$ cat src/rtl/trig_ser_pkg.sv
// Shared types and constants for the trigger-paced serializer.
package trig_ser_pkg;

  typedef enum logic [2:0] {
    IDLE,
    START,
    DATA,
    PARITY,
    STOP
  } state_t;

  localparam logic SDO_IDLE = 1'b1;

  // Number of ticks from acceptance to return to IDLE.
  function automatic int frame_ticks(input int data_w, input int parity_en);
    return 2 + data_w + parity_en;
  endfunction

endpackage

$ cat src/rtl/tick_edge_det.sv
// Falling-edge detector on the divider trigger; tick is combinational off a registered history bit.
// History resets to 0 so no tick is produced straight out of reset.
module tick_edge_det (
  input  logic clk,
  input  logic rst,
  input  logic trigger,
  output logic tick
);

  logic trig_q;
  logic trig_d;

  always_comb trig_d = trigger;

  always_ff @(posedge clk or posedge rst) begin
    if (rst) begin
      trig_q <= 1'b0;
    end else begin
      trig_q <= trig_d;
    end
  end

  assign tick = trig_q & ~trigger;

endmodule

$ cat src/rtl/trig_serializer.sv
// UART-style serializer paced by divider ticks: start bit, DATA_W data bits, optional even parity, stop bit.
// Clears the divider (nul) when a word is accepted so the start bit gets a full bit period.
module trig_serializer
  import trig_ser_pkg::*;
#(
  parameter int unsigned DATA_W    = 8,
  parameter bit          PARITY_EN = 1'b0,
  parameter bit          MSB_FIRST = 1'b0
) (
  input  logic              clk,
  input  logic              rst,
  input  logic              trigger,
  input  logic              start,
  input  logic [DATA_W-1:0] data,
  output logic              ready,
  output logic              busy,
  output logic              sdo,
  output logic              done,
  output logic              nul
);

  localparam int unsigned CW = $clog2(DATA_W + 1);

  logic tick;

  tick_edge_det u_tick (
    .clk     (clk),
    .rst     (rst),
    .trigger (trigger),
    .tick    (tick)
  );

  state_t            state_q, state_d;
  logic [DATA_W-1:0] shift_q, shift_d;
  logic [CW-1:0]     cnt_q, cnt_d;
  logic              par_q, par_d;
  logic              sdo_q, sdo_d;
  logic              busy_q, busy_d;
  logic              ready_q, ready_d;
  logic              done_q, done_d;
  logic              nul_q, nul_d;

  logic              bit_out;
  logic [DATA_W-1:0] shift_adv;

  // The outgoing bit always sits at the head of the shift register.
  always_comb begin
    if (MSB_FIRST) begin
      bit_out   = shift_q[DATA_W-1];
      shift_adv = shift_q << 1;
    end else begin
      bit_out   = shift_q[0];
      shift_adv = shift_q >> 1;
    end
  end

  always_comb begin
    state_d = state_q;
    shift_d = shift_q;
    cnt_d   = cnt_q;
    par_d   = par_q;
    sdo_d   = sdo_q;
    busy_d  = busy_q;
    ready_d = ready_q;
    done_d  = 1'b0;
    nul_d   = 1'b0;
    case (state_q)
      IDLE: begin
        sdo_d = SDO_IDLE;
        if (start) begin
          state_d = START;
          shift_d = data;
          cnt_d   = '0;
          par_d   = PARITY_EN ? ^data : 1'b0;
          sdo_d   = 1'b0;
          busy_d  = 1'b1;
          ready_d = 1'b0;
          nul_d   = 1'b1;
        end
      end
      START: begin
        if (tick) begin
          state_d = DATA;
          sdo_d   = bit_out;
          shift_d = shift_adv;
          cnt_d   = CW'(1);
        end
      end
      DATA: begin
        // cnt_q counts data bits already placed on sdo.
        if (tick) begin
          if (cnt_q == CW'(DATA_W)) begin
            if (PARITY_EN) begin
              state_d = PARITY;
              sdo_d   = par_q;
            end else begin
              state_d = STOP;
              sdo_d   = 1'b1;
            end
          end else begin
            sdo_d   = bit_out;
            shift_d = shift_adv;
            cnt_d   = cnt_q + CW'(1);
          end
        end
      end
      PARITY: begin
        if (tick) begin
          state_d = STOP;
          sdo_d   = 1'b1;
        end
      end
      STOP: begin
        if (tick) begin
          state_d = IDLE;
          sdo_d   = SDO_IDLE;
          done_d  = 1'b1;
          busy_d  = 1'b0;
          ready_d = 1'b1;
        end
      end
      default: begin
        state_d = IDLE;
        sdo_d   = SDO_IDLE;
        busy_d  = 1'b0;
        ready_d = 1'b1;
      end
    endcase
  end

  always_ff @(posedge clk or posedge rst) begin
    if (rst) begin
      state_q <= IDLE;
      shift_q <= '0;
      cnt_q   <= '0;
      par_q   <= 1'b0;
      sdo_q   <= SDO_IDLE;
      busy_q  <= 1'b0;
      ready_q <= 1'b1;
      done_q  <= 1'b0;
      nul_q   <= 1'b0;
    end else begin
      state_q <= state_d;
      shift_q <= shift_d;
      cnt_q   <= cnt_d;
      par_q   <= par_d;
      sdo_q   <= sdo_d;
      busy_q  <= busy_d;
      ready_q <= ready_d;
      done_q  <= done_d;
      nul_q   <= nul_d;
    end
  end

  assign sdo   = sdo_q;
  assign busy  = busy_q;
  assign ready = ready_q;
  assign done  = done_q;
  assign nul   = nul_q;

endmodule
$ cat config.mk
export PLATFORM = ihp-sg13g2
export DESIGN_NAME = trig_serializer
export DESIGN_NICKNAME = d
export VERILOG_FILES = /design/src/rtl/trig_ser_pkg.sv /design/src/rtl/tick_edge_det.sv /design/src/rtl/trig_serializer.sv
export SDC_FILE = /design/constraint.sdc
export NUM_CORES = 1
export LEC_CHECK = 0
export BUFFER_PORTS_ARGS = -buffer_cell sg13g2_buf_2
export CAP_MARGIN = 15
export CORE_MARGIN = 20
export CORE_UTILIZATION = 40
export CTS_CLUSTER_DIAMETER = 150
export CTS_CLUSTER_SIZE = 8
export DETAILED_ROUTE_END_ITERATION = 16
export HOLD_SLACK_MARGIN = 0.02
export PLACE_DENSITY = 0.65
export SETUP_SLACK_MARGIN = 0.1
export SLEW_MARGIN = 20
export SYNTH_ARGS = -nofsm -noshare
export SYNTH_HDL_FRONTEND = slang
export SYNTH_SLANG_ARGS = --single-unit
$ cat constraint.sdc
create_clock -name clk -period 2.5 [get_ports clk]
set_input_delay 0.5 -clock clk [delete_from_list [all_inputs] [get_ports clk]]
set_output_delay 0.5 -clock clk [all_outputs]
set_load 0.05 [all_outputs]
### Word-level counts from Yosys, hierarchy flattened

Index checks and enable logic that the tools add are counted.

* flip-flop bits (word level): 21
* latch bits: 0
* bits in writable memories: 0
* bits in read-only memories: 0
* logic and storage cells: 66
* memories kept: 0

* add/sub/neg operators: 1
* $mul: 0
* div/mod/pow operators: 0
* order comparisons: 0
* eq/ne operators: 13
* shift operators: 0
* muxes and demuxes: 32
* bitwise gates (word level): 3
* reductions and logical operators: 8

Operators with widths (number)
* 8-bit 2-to-1 mux: 4
* 8-bit one-hot mux with 3 select lines: 1
* 3-bit 2-to-1 mux: 6
* 4-bit 2-to-1 mux: 4
* 3-bit one-hot mux with 5 select lines: 1
* 2-bit inequality test, second input constant: 7
* 1-bit 2-to-1 mux: 12
* 4-bit one-hot mux with 3 select lines: 1
* 3-bit by 2-bit == test with 1-bit output, second input constant: 2
* 1-bit one-hot mux with 3 select lines: 2
* 3-bit AND reduction: 2
* 6-bit AND reduction: 1
* 5-bit AND reduction: 1
* 4-bit by 1-bit adder with 4-bit output, second input constant: 1
* 4-bit == test, second input constant: 1
* 1-bit one-hot mux with 4 select lines: 1
* 3-bit by 1-bit == test with 1-bit output, second input constant: 1
* 3-bit == test, second input constant: 1
* 3-bit logical NOT: 1
* 3-bit nonzero test: 1
* 3-bit OR reduction: 1
* 2-bit by 1-bit inequality test with 1-bit output, second input constant: 1
* 1-bit NOT: 2
* 2-bit OR reduction: 1
* 1-bit AND: 1

### Depth between registers and ports, before layout

Gate-level depths: netlist of the first run.

* depth after elaboration: 4
* mapped depth: 6

### Cells and area by module

From an unflattened synthesis of the first run, not the netlist that was laid out.

* cell total of the unflattened synthesis: 105
* area total of the unflattened synthesis: 1945.0 um2

By module, submodules not included
* trig_serializer: times used 1, cells an instance 102, area an instance 1877.9 um2, seq. area each 979.8 um2
* tick_edge_det: times used 1, cells an instance 3, area an instance 67.1 um2, seq. area each 49.0 um2

### Least setup slack after synthesis of the first run

Ideal clock, no wire load.

* kind: input port to flip-flop
* from: input port trigger
* to: register shift_q[0]
* arrival time: 1.059 ns
* path slack: 1.309 ns
* cell stages on the path: 5
* path through: nand2b_1 buf_1 buf_1 o21ai_1 nand4_1

* longest elaborated chain between the ends: 4
* elaborated cells between the ends (all ways): 5

RTL lines
* start, declared: line trig_serializer.sv:12 `input logic trigger,`
* 1-bit NOT (*): line tick_edge_det.sv:23 `assign tick = trig_q & ~trigger;`
* 1-bit AND (*): line tick_edge_det.sv:23
* 2-bit inequality test (no line)
* 5-bit AND reduction (no line) (*)
* end signal, assigned: line trig_serializer.sv:144 `shift_q <= shift_d;`
* end, declared: line trig_serializer.sv:34 `logic [DATA_W-1:0] shift_q, shift_d;`

Every way passes the cells marked *; elsewhere a longest branch is shown, timed or not.
A chain may end at the register's enable or synchronous reset.

### Final worst setup path of the first run

* from: register state_q[0]
* to: register shift_q[1]

* longest elaborated chain between the ends: 3
* elaborated cells between the ends (all ways): 10

RTL lines
* start, declared: line trig_serializer.sv:33 `state_t state_q, state_d;`
* start signal, assigned: line trig_serializer.sv:143 `state_q <= state_d;`
* 3-bit by 2-bit == test with 1-bit output (tied with other cells): line trig_serializer.sv:67 `case (state_q)`
* 2-bit inequality test (no line) or 3-bit nonzero test (tied branches)
* 5-bit AND reduction (no line)

Parallel ways exist; a longest one is shown, timed or not.

==> results of run 1 <==
[how the worst min path moves through the flow]
stage / startpoint / to / slack [ns] / cells past startpoint
4_1_cts: ready / ready / 0.30 / 2
3_5_place_dp: ready / ready / 0.29 / 2
5_1_grt: state_q[2] / state_q[0] / 0.32 / 1
2_1_floorplan: ready / ready / 0.27 / 2
6_report: busy / busy / 0.31 / 2
3_3_place_gp: ready / ready / 0.28 / 2
[through the flow]
stage,power (uW),cells
2_1_floorplan,1020,157
3_3_place_gp,1110,175
3_5_place_dp,1120,175
4_1_cts,1280,183
5_1_grt,1360,183
6_report,1270,183
[sequential cells by signal (all words and copies together) (netlist names)]
register and flops:
nul 1, u_tick.trig_q 1, cnt_q 4, busy 1
ready 1, sdo 1, state_q 3, done 1
shift_q 8
[area by class of cell]
type | count | area share [%]
inverters | 15 | 3.24
clock inverters | 3 | 0.649
clock buffers | 5 | 2.88
repair buffers | 29 | 9.52
multi-input cells | 110 | 42.8
flip-flops and latches | 21 | 40.9
[report_power, final]
group | internal, uW | switching, uW
logic | 167 | 295
clock network | 77.2 | 76.9
registers | 608 | 49.9
[Yosys cell counts (2+ instances only)]
cell type / instances
a21oi_1: 4
nand3b_1: 2
inv_1: 15
and2_1: 3
dfrbpq_1: 21
buf_1: 6
nand2b_1: 2
nand2_1: 21
nor2b_1: 3
a21o_1: 4
nor2_1: 4
nand3_1: 5
mux2_1: 2
nor3_1: 12
or2_1: 3
buf_2: 4
nor4_1: 2
nand4_1: 16
o21ai_1: 17
[tightest hold or removal path, delay by kind of cell, from the launching register on]
family	cells	cell delay, ns
compound gates	1	0.04
flops	1	0.19
simple gates	1	0.04
[kinds of logic after synthesis]
family / count (synthesis) / synth area share [%]
DFF: 21 / 44.9
muxes: 2 / 1.58
AOI/OAI and AO/OA: 27 / 11.6
and+or+nand+nor: 80 / 33.2
buffers and inverters: 26 / 8.08
xor gates and xnor gates: 1 / 0.633
[per-layer routing]
layer / track usage (%) / vias up
Metal1: - / 613
Metal4: 0 / 2
Metal2: 11.1 / 506
Metal3: 7.01 / 23
Metal5: 0 / -
==> impl_metrics.json, run 1 <==
{
  "run_status": "completed",
  "reg2reg_slack_ns": 1.09,
  "cts.reportedPaths.clkPinSlew_ns": 0.04,
  "die_h_um": 116,
  "fin_skew_ns": 0.00183,
  "post-dp-hpwl_um": 2970,
  "tightest_slew_ns": 0.492,
  "cts_root_buffer": "buf_4",
  "portBuffers": 16,
  "ys_dominant_reg_cell": "dfrbpq_1",
  "syn_nets": 169,
  "crit_required_ns": 2.55,
  "top_layer_used": "Metal5",
  "worstPathCellList": "buf_1 -> buf_1 -> inv_1 -> nand4_1 -> nand4_1 -> nand4_1",
  "clock_latency_ns": 0.19,
  "clock_sinks": 21,
  "reg2regPathDepth": 6,
  "multi_input_area_um2": 1080,
  "start_util_pct": 42.3,
  "period_needed_ns": 1.41,
  "clock.fmax_mhz": 711,
  "critPathMaxFanout": 8,
  "endpoint": "shift_q[1]",
  "wl_metal3_um": 1780,
  "grt_pass1_vias": 1122,
  "setup_viol": 0,
  "drt_iter0_drc": 116,
  "die_w_um": 116,
  "fin_worst_hold_slack_ns": 0.305,
  "synth_seq_cells": 21,
  "n_tap_cell": 0,
  "regArea_um2": 1030,
  "synth_top_area_cell": "dfrbpq_1",
  "final_nets": 194,
  "grt_pass1_wl_um": 6600,
  "synth_top_area_share_pct": 44.9,
  "postRouteWirelength_um": 4030,
  "cts_buffers": 5,
  "start_kind": "register",
  "netlist-cell-type-count": 30,
  "core_area_um2": 5410,
  "dr_total_vias": 1144,
  "hp-class": "register to register",
  "post-place-ws_ns": 1.06,
  "crit_family": "simple AND/OR/NAND/NOR gates",
  "grt_util_all_layers_pct": 4.40,
  "relSlewSlack_pct": 80.4,
  "peakVddDrop_v": 0.00308,
  "vias_per_cell": 6.25,
  "placed_cell_area_um2": 2430,
  "fin_area_um2": 2520,
  "grt_max_degree": 9,
  "final_cell_mix": "nand2_1, dfrbpq_1, inv_1, o21ai_1",
  "drv_fanout": 0,
  "syn2layout_area_growth_pct": 9.82,
  "drive_gt1_share_pct": 13.1,
  "ant_nets": 0,
  "rows": 19,
  "power_density_nw_per_um2": 507,
  "clockBufferDepth": 2,
  "critPathKind": "register to register",
  "fin_util_pct": 46.5,
  "rsz0062_at_grt": "false",
  "cpMaxStageDelayCell": "nand4_1",
  "drt-wirelength-per-cell_um": 22.0,
  "nFillCells": 351,
  "first_pass_iters": 4,
  "netlist_area_um2": 2290,
  "cts_setup_buffers": 0,
  "max_stage_delay_ns": 0.42,
  "cp.arrival_ns": 1.46,
  "ctsHoldBuffers": 0,
  "critPathLaunch": "state_q[0]",
  "yosysWarningCount": 1,
  "wl_metal2_um": 2120,
  "fin_ws_ns": 1.09,
  "htreeDepth": 2,
  "critPathCaptureType": "register",
  "drc": 0,
  "ctsResizeCount": 0,
  "timing.final.hold_violations": 0,
  "r2r_end": "shift_q[1]",
  "synth_area_leaders": "dfrbpq_1, nand4_1, o21ai_1",
  "fin_crit_sh_pct": 56.3,
  "fin_tns_setup_ns": 0,
  "p_leak_uw": 0.186,
  "synth_cells": 157,
  "fp.dieArea_um2": 13400,
  "yosysSeqAreaShare_pct": 44.9,
  "path_depth": 6,
  "routed-wl-metal4_um": 107,
  "cpMostUsedCell": "nand4_1",
  "syn_avg_cell_area_um2": 14.6,
  "grt.overflow.total": 0,
  "antenna_found_initial": 0,
  "crit_buf_inv": 3,
  "num_antenna_cells": 0,
  "r2r-start": "state_q[0]",
  "ios": 17,
  "cap_violations": 0,
  "cts_tree": "done",
  "maxSlewViolCount": 0,
  "place_congestion": 0.476
}
(Power assumes the default switching activity.)
==> run 2: changes to the inputs <==
Clock period 2.5 ns to 1.4 ns, I/O delays scaled along.
==> run 2 against run 1 <==
Net effect:
- fmax is 16% higher
- power is 80% higher
- core utilization is 0.57 points higher
- clock skew is 0.0022 ns higher
- sequential share of layout area is 0.50 points lower
- clock power is 81% higher
- critical endpoint unchanged
- sequential power is 81% higher
- combinational power is 79% higher
- final cell count is 1.6% higher
- largest power group unchanged
==> impl_metrics.json, run 2 (synthesis gave the netlist of run 1 again) <==
{
  "run_status": "completed",
  "vias_per_cell": 6.28,
  "r2r-start": "state_q[1]",
  "cts_root_buffer": "buf_4",
  "fin_crit_sh_pct": 86.4,
  "min_path_cells": 1,
  "antenna_found_initial": 0,
  "clockBufferDepth": 2,
  "crit_required_ns": 1.47,
  "grt_pass1_vias": 1150,
  "nFillCells": 332,
  "largest_reg_flops": 8,
  "drive_gt1_share_pct": 14.0,
  "max_stage_delay_ns": 0.30,
  "fin_skew_ns": 0.00406,
  "hold_start": "trigger",
  "wl_metal2_um": 2250,
  "crit_buf_inv": 1,
  "period_needed_ns": 1.21,
  "n_tap_cell": 0,
  "wl_metal3_um": 1760,
  "clock_sinks": 21,
  "die_h_um": 116,
  "critPathKind": "register to register",
  "cpMaxStageDelayCell": "and4_1",
  "crit_family": "simple AND/OR/NAND/NOR gates",
  "clock.fmax_mhz": 827,
  "drt-wirelength-per-cell_um": 22.5,
  "cp.arrival_ns": 1.28,
  "setup_viol": 0,
  "fin_util_pct": 47.1,
  "power_density_nw_per_um2": 901,
  "cts_tree": "done",
  "peakVddDrop_v": 0.00733,
  "drt_iter0_drc": 58,
  "place_congestion": 0.476,
  "start_kind": "register",
  "routed-wl-metal4_um": 168,
  "post-place-ws_ns": 0.198,
  "grt_util_all_layers_pct": 4.49,
  "cts.reportedPaths.clkPinSlew_ns": 0.05,
  "cap_violations": 0,
  "fp.dieArea_um2": 13400,
  "grt_pass1_wl_um": 6940,
  "max_flop_register": "shift_q",
  "relSlewSlack_pct": 85.5,
  "fin_area_um2": 2550,
  "ant_nets": 0,
  "cts_buffers": 5,
  "post-dp-hpwl_um": 3160,
  "final_cells": 186,
  "fin_ws_ns": 0.191,
  "grt_max_degree": 9,
  "biggestRegsByFlops": "shift_q (8), cnt_q (4), state_q (3)",
  "final_nets": 197,
  "holdPathEnd": "u_tick.trig_q",
  "drc": 0,
  "postRouteWirelength_um": 4180,
  "hp-class": "primary input to register",
  "core_area_um2": 5410,
  "tightest_slew_ns": 0.363,
  "multi_input_area_um2": 1090,
  "regArea_um2": 1030,
  "die_w_um": 116,
  "grt.overflow.total": 0,
  "num_antenna_cells": 0,
  "dr_total_vias": 1169,
  "reg2reg_slack_ns": 0.19,
  "critPathCaptureType": "register",
  "first_pass_iters": 4,
  "drv_fanout": 0,
  "ctsHoldBuffers": 0,
  "reg2regPathDepth": 5,
  "ios": 17,
  "worstPathCellList": "nor2b_1 -> and4_1 -> buf_1 -> o21ai_1 -> nand4_1",
  "start_util_pct": 42.3,
  "fin_tns_setup_ns": 0,
  "final_cell_mix": "nand2_1, dfrbpq_1, inv_1, o21ai_1, buf_2",
  "placed_cell_area_um2": 2450,
  "p_leak_uw": 0.188,
  "timing.final.hold_violations": 0,
  "rsz0062_at_grt": "false",
  "syn2layout_area_growth_pct": 11.2,
  "htreeDepth": 2,
  "r2r_end": "shift_q[1]",
  "maxSlewViolCount": 0,
  "rows": 19,
  "clock_latency_ns": 0.19,
  "critPathMaxFanout": 8,
  "portBuffers": 16,
  "dp.cells": 178
}
==> run 2: area by class of cell <==
class | instances | area share, %
Sequential cell | 21 | 40.4
Clock buffer | 5 | 2.85
Clock inverter | 3 | 0.641
Inverter | 15 | 3.21
Timing Repair Buffer | 32 | 10.3
Multi-Input combinational cell | 110 | 42.6
==> run 2: layer usage <==
layer | GRT usage (%) | up-vias | share of wire [%]
Metal1 | - | 620 | -
Metal3 | 6.90 | 33 | 42
Metal2 | 11.7 | 516 | 54
Metal5 | 0 | - | 0
Metal4 | 0 | 0 | 4.0
==> run 2: repair_timing <==
action,CTS,global route
setup buffers,0,0
resized for setup,0,1
endpoints found under the setup margin,0,1
==> run 2: worst max path at each step <==
stage | startpoint | to | slack (ns) | depth (start not counted)
6_report | state_q[1] | shift_q[1] | 0.19 | 5
5_1_grt | state_q[1] | shift_q[1] | 0.12 | 5
4_1_cts | state_q[1] | shift_q[4] | 0.20 | 5
3_5_place_dp | trigger | cnt_q[2] | 0.20 | 6
3_3_place_gp | state_q[1] | shift_q[4] | 0.24 | 5
2_1_floorplan | trigger | shift_q[0] | 0.43 | 5
==> run 2: through the flow <==
step / total power [uW] / hold WS (ns)
finish: 2300 / 0.188
floorplan: 1820 / 0.272
CTS: 2310 / 0.180
global route: 2440 / 0.169
global placement: 2000 / 0.285
detailed placement: 2020 / 0.294
==> run 2: power breakdown <==
part / switching (uW) / internal, uW
clock network: 140 / 138
logic: 521 / 308
registers: 102 / 1090
total: 764 / 1530
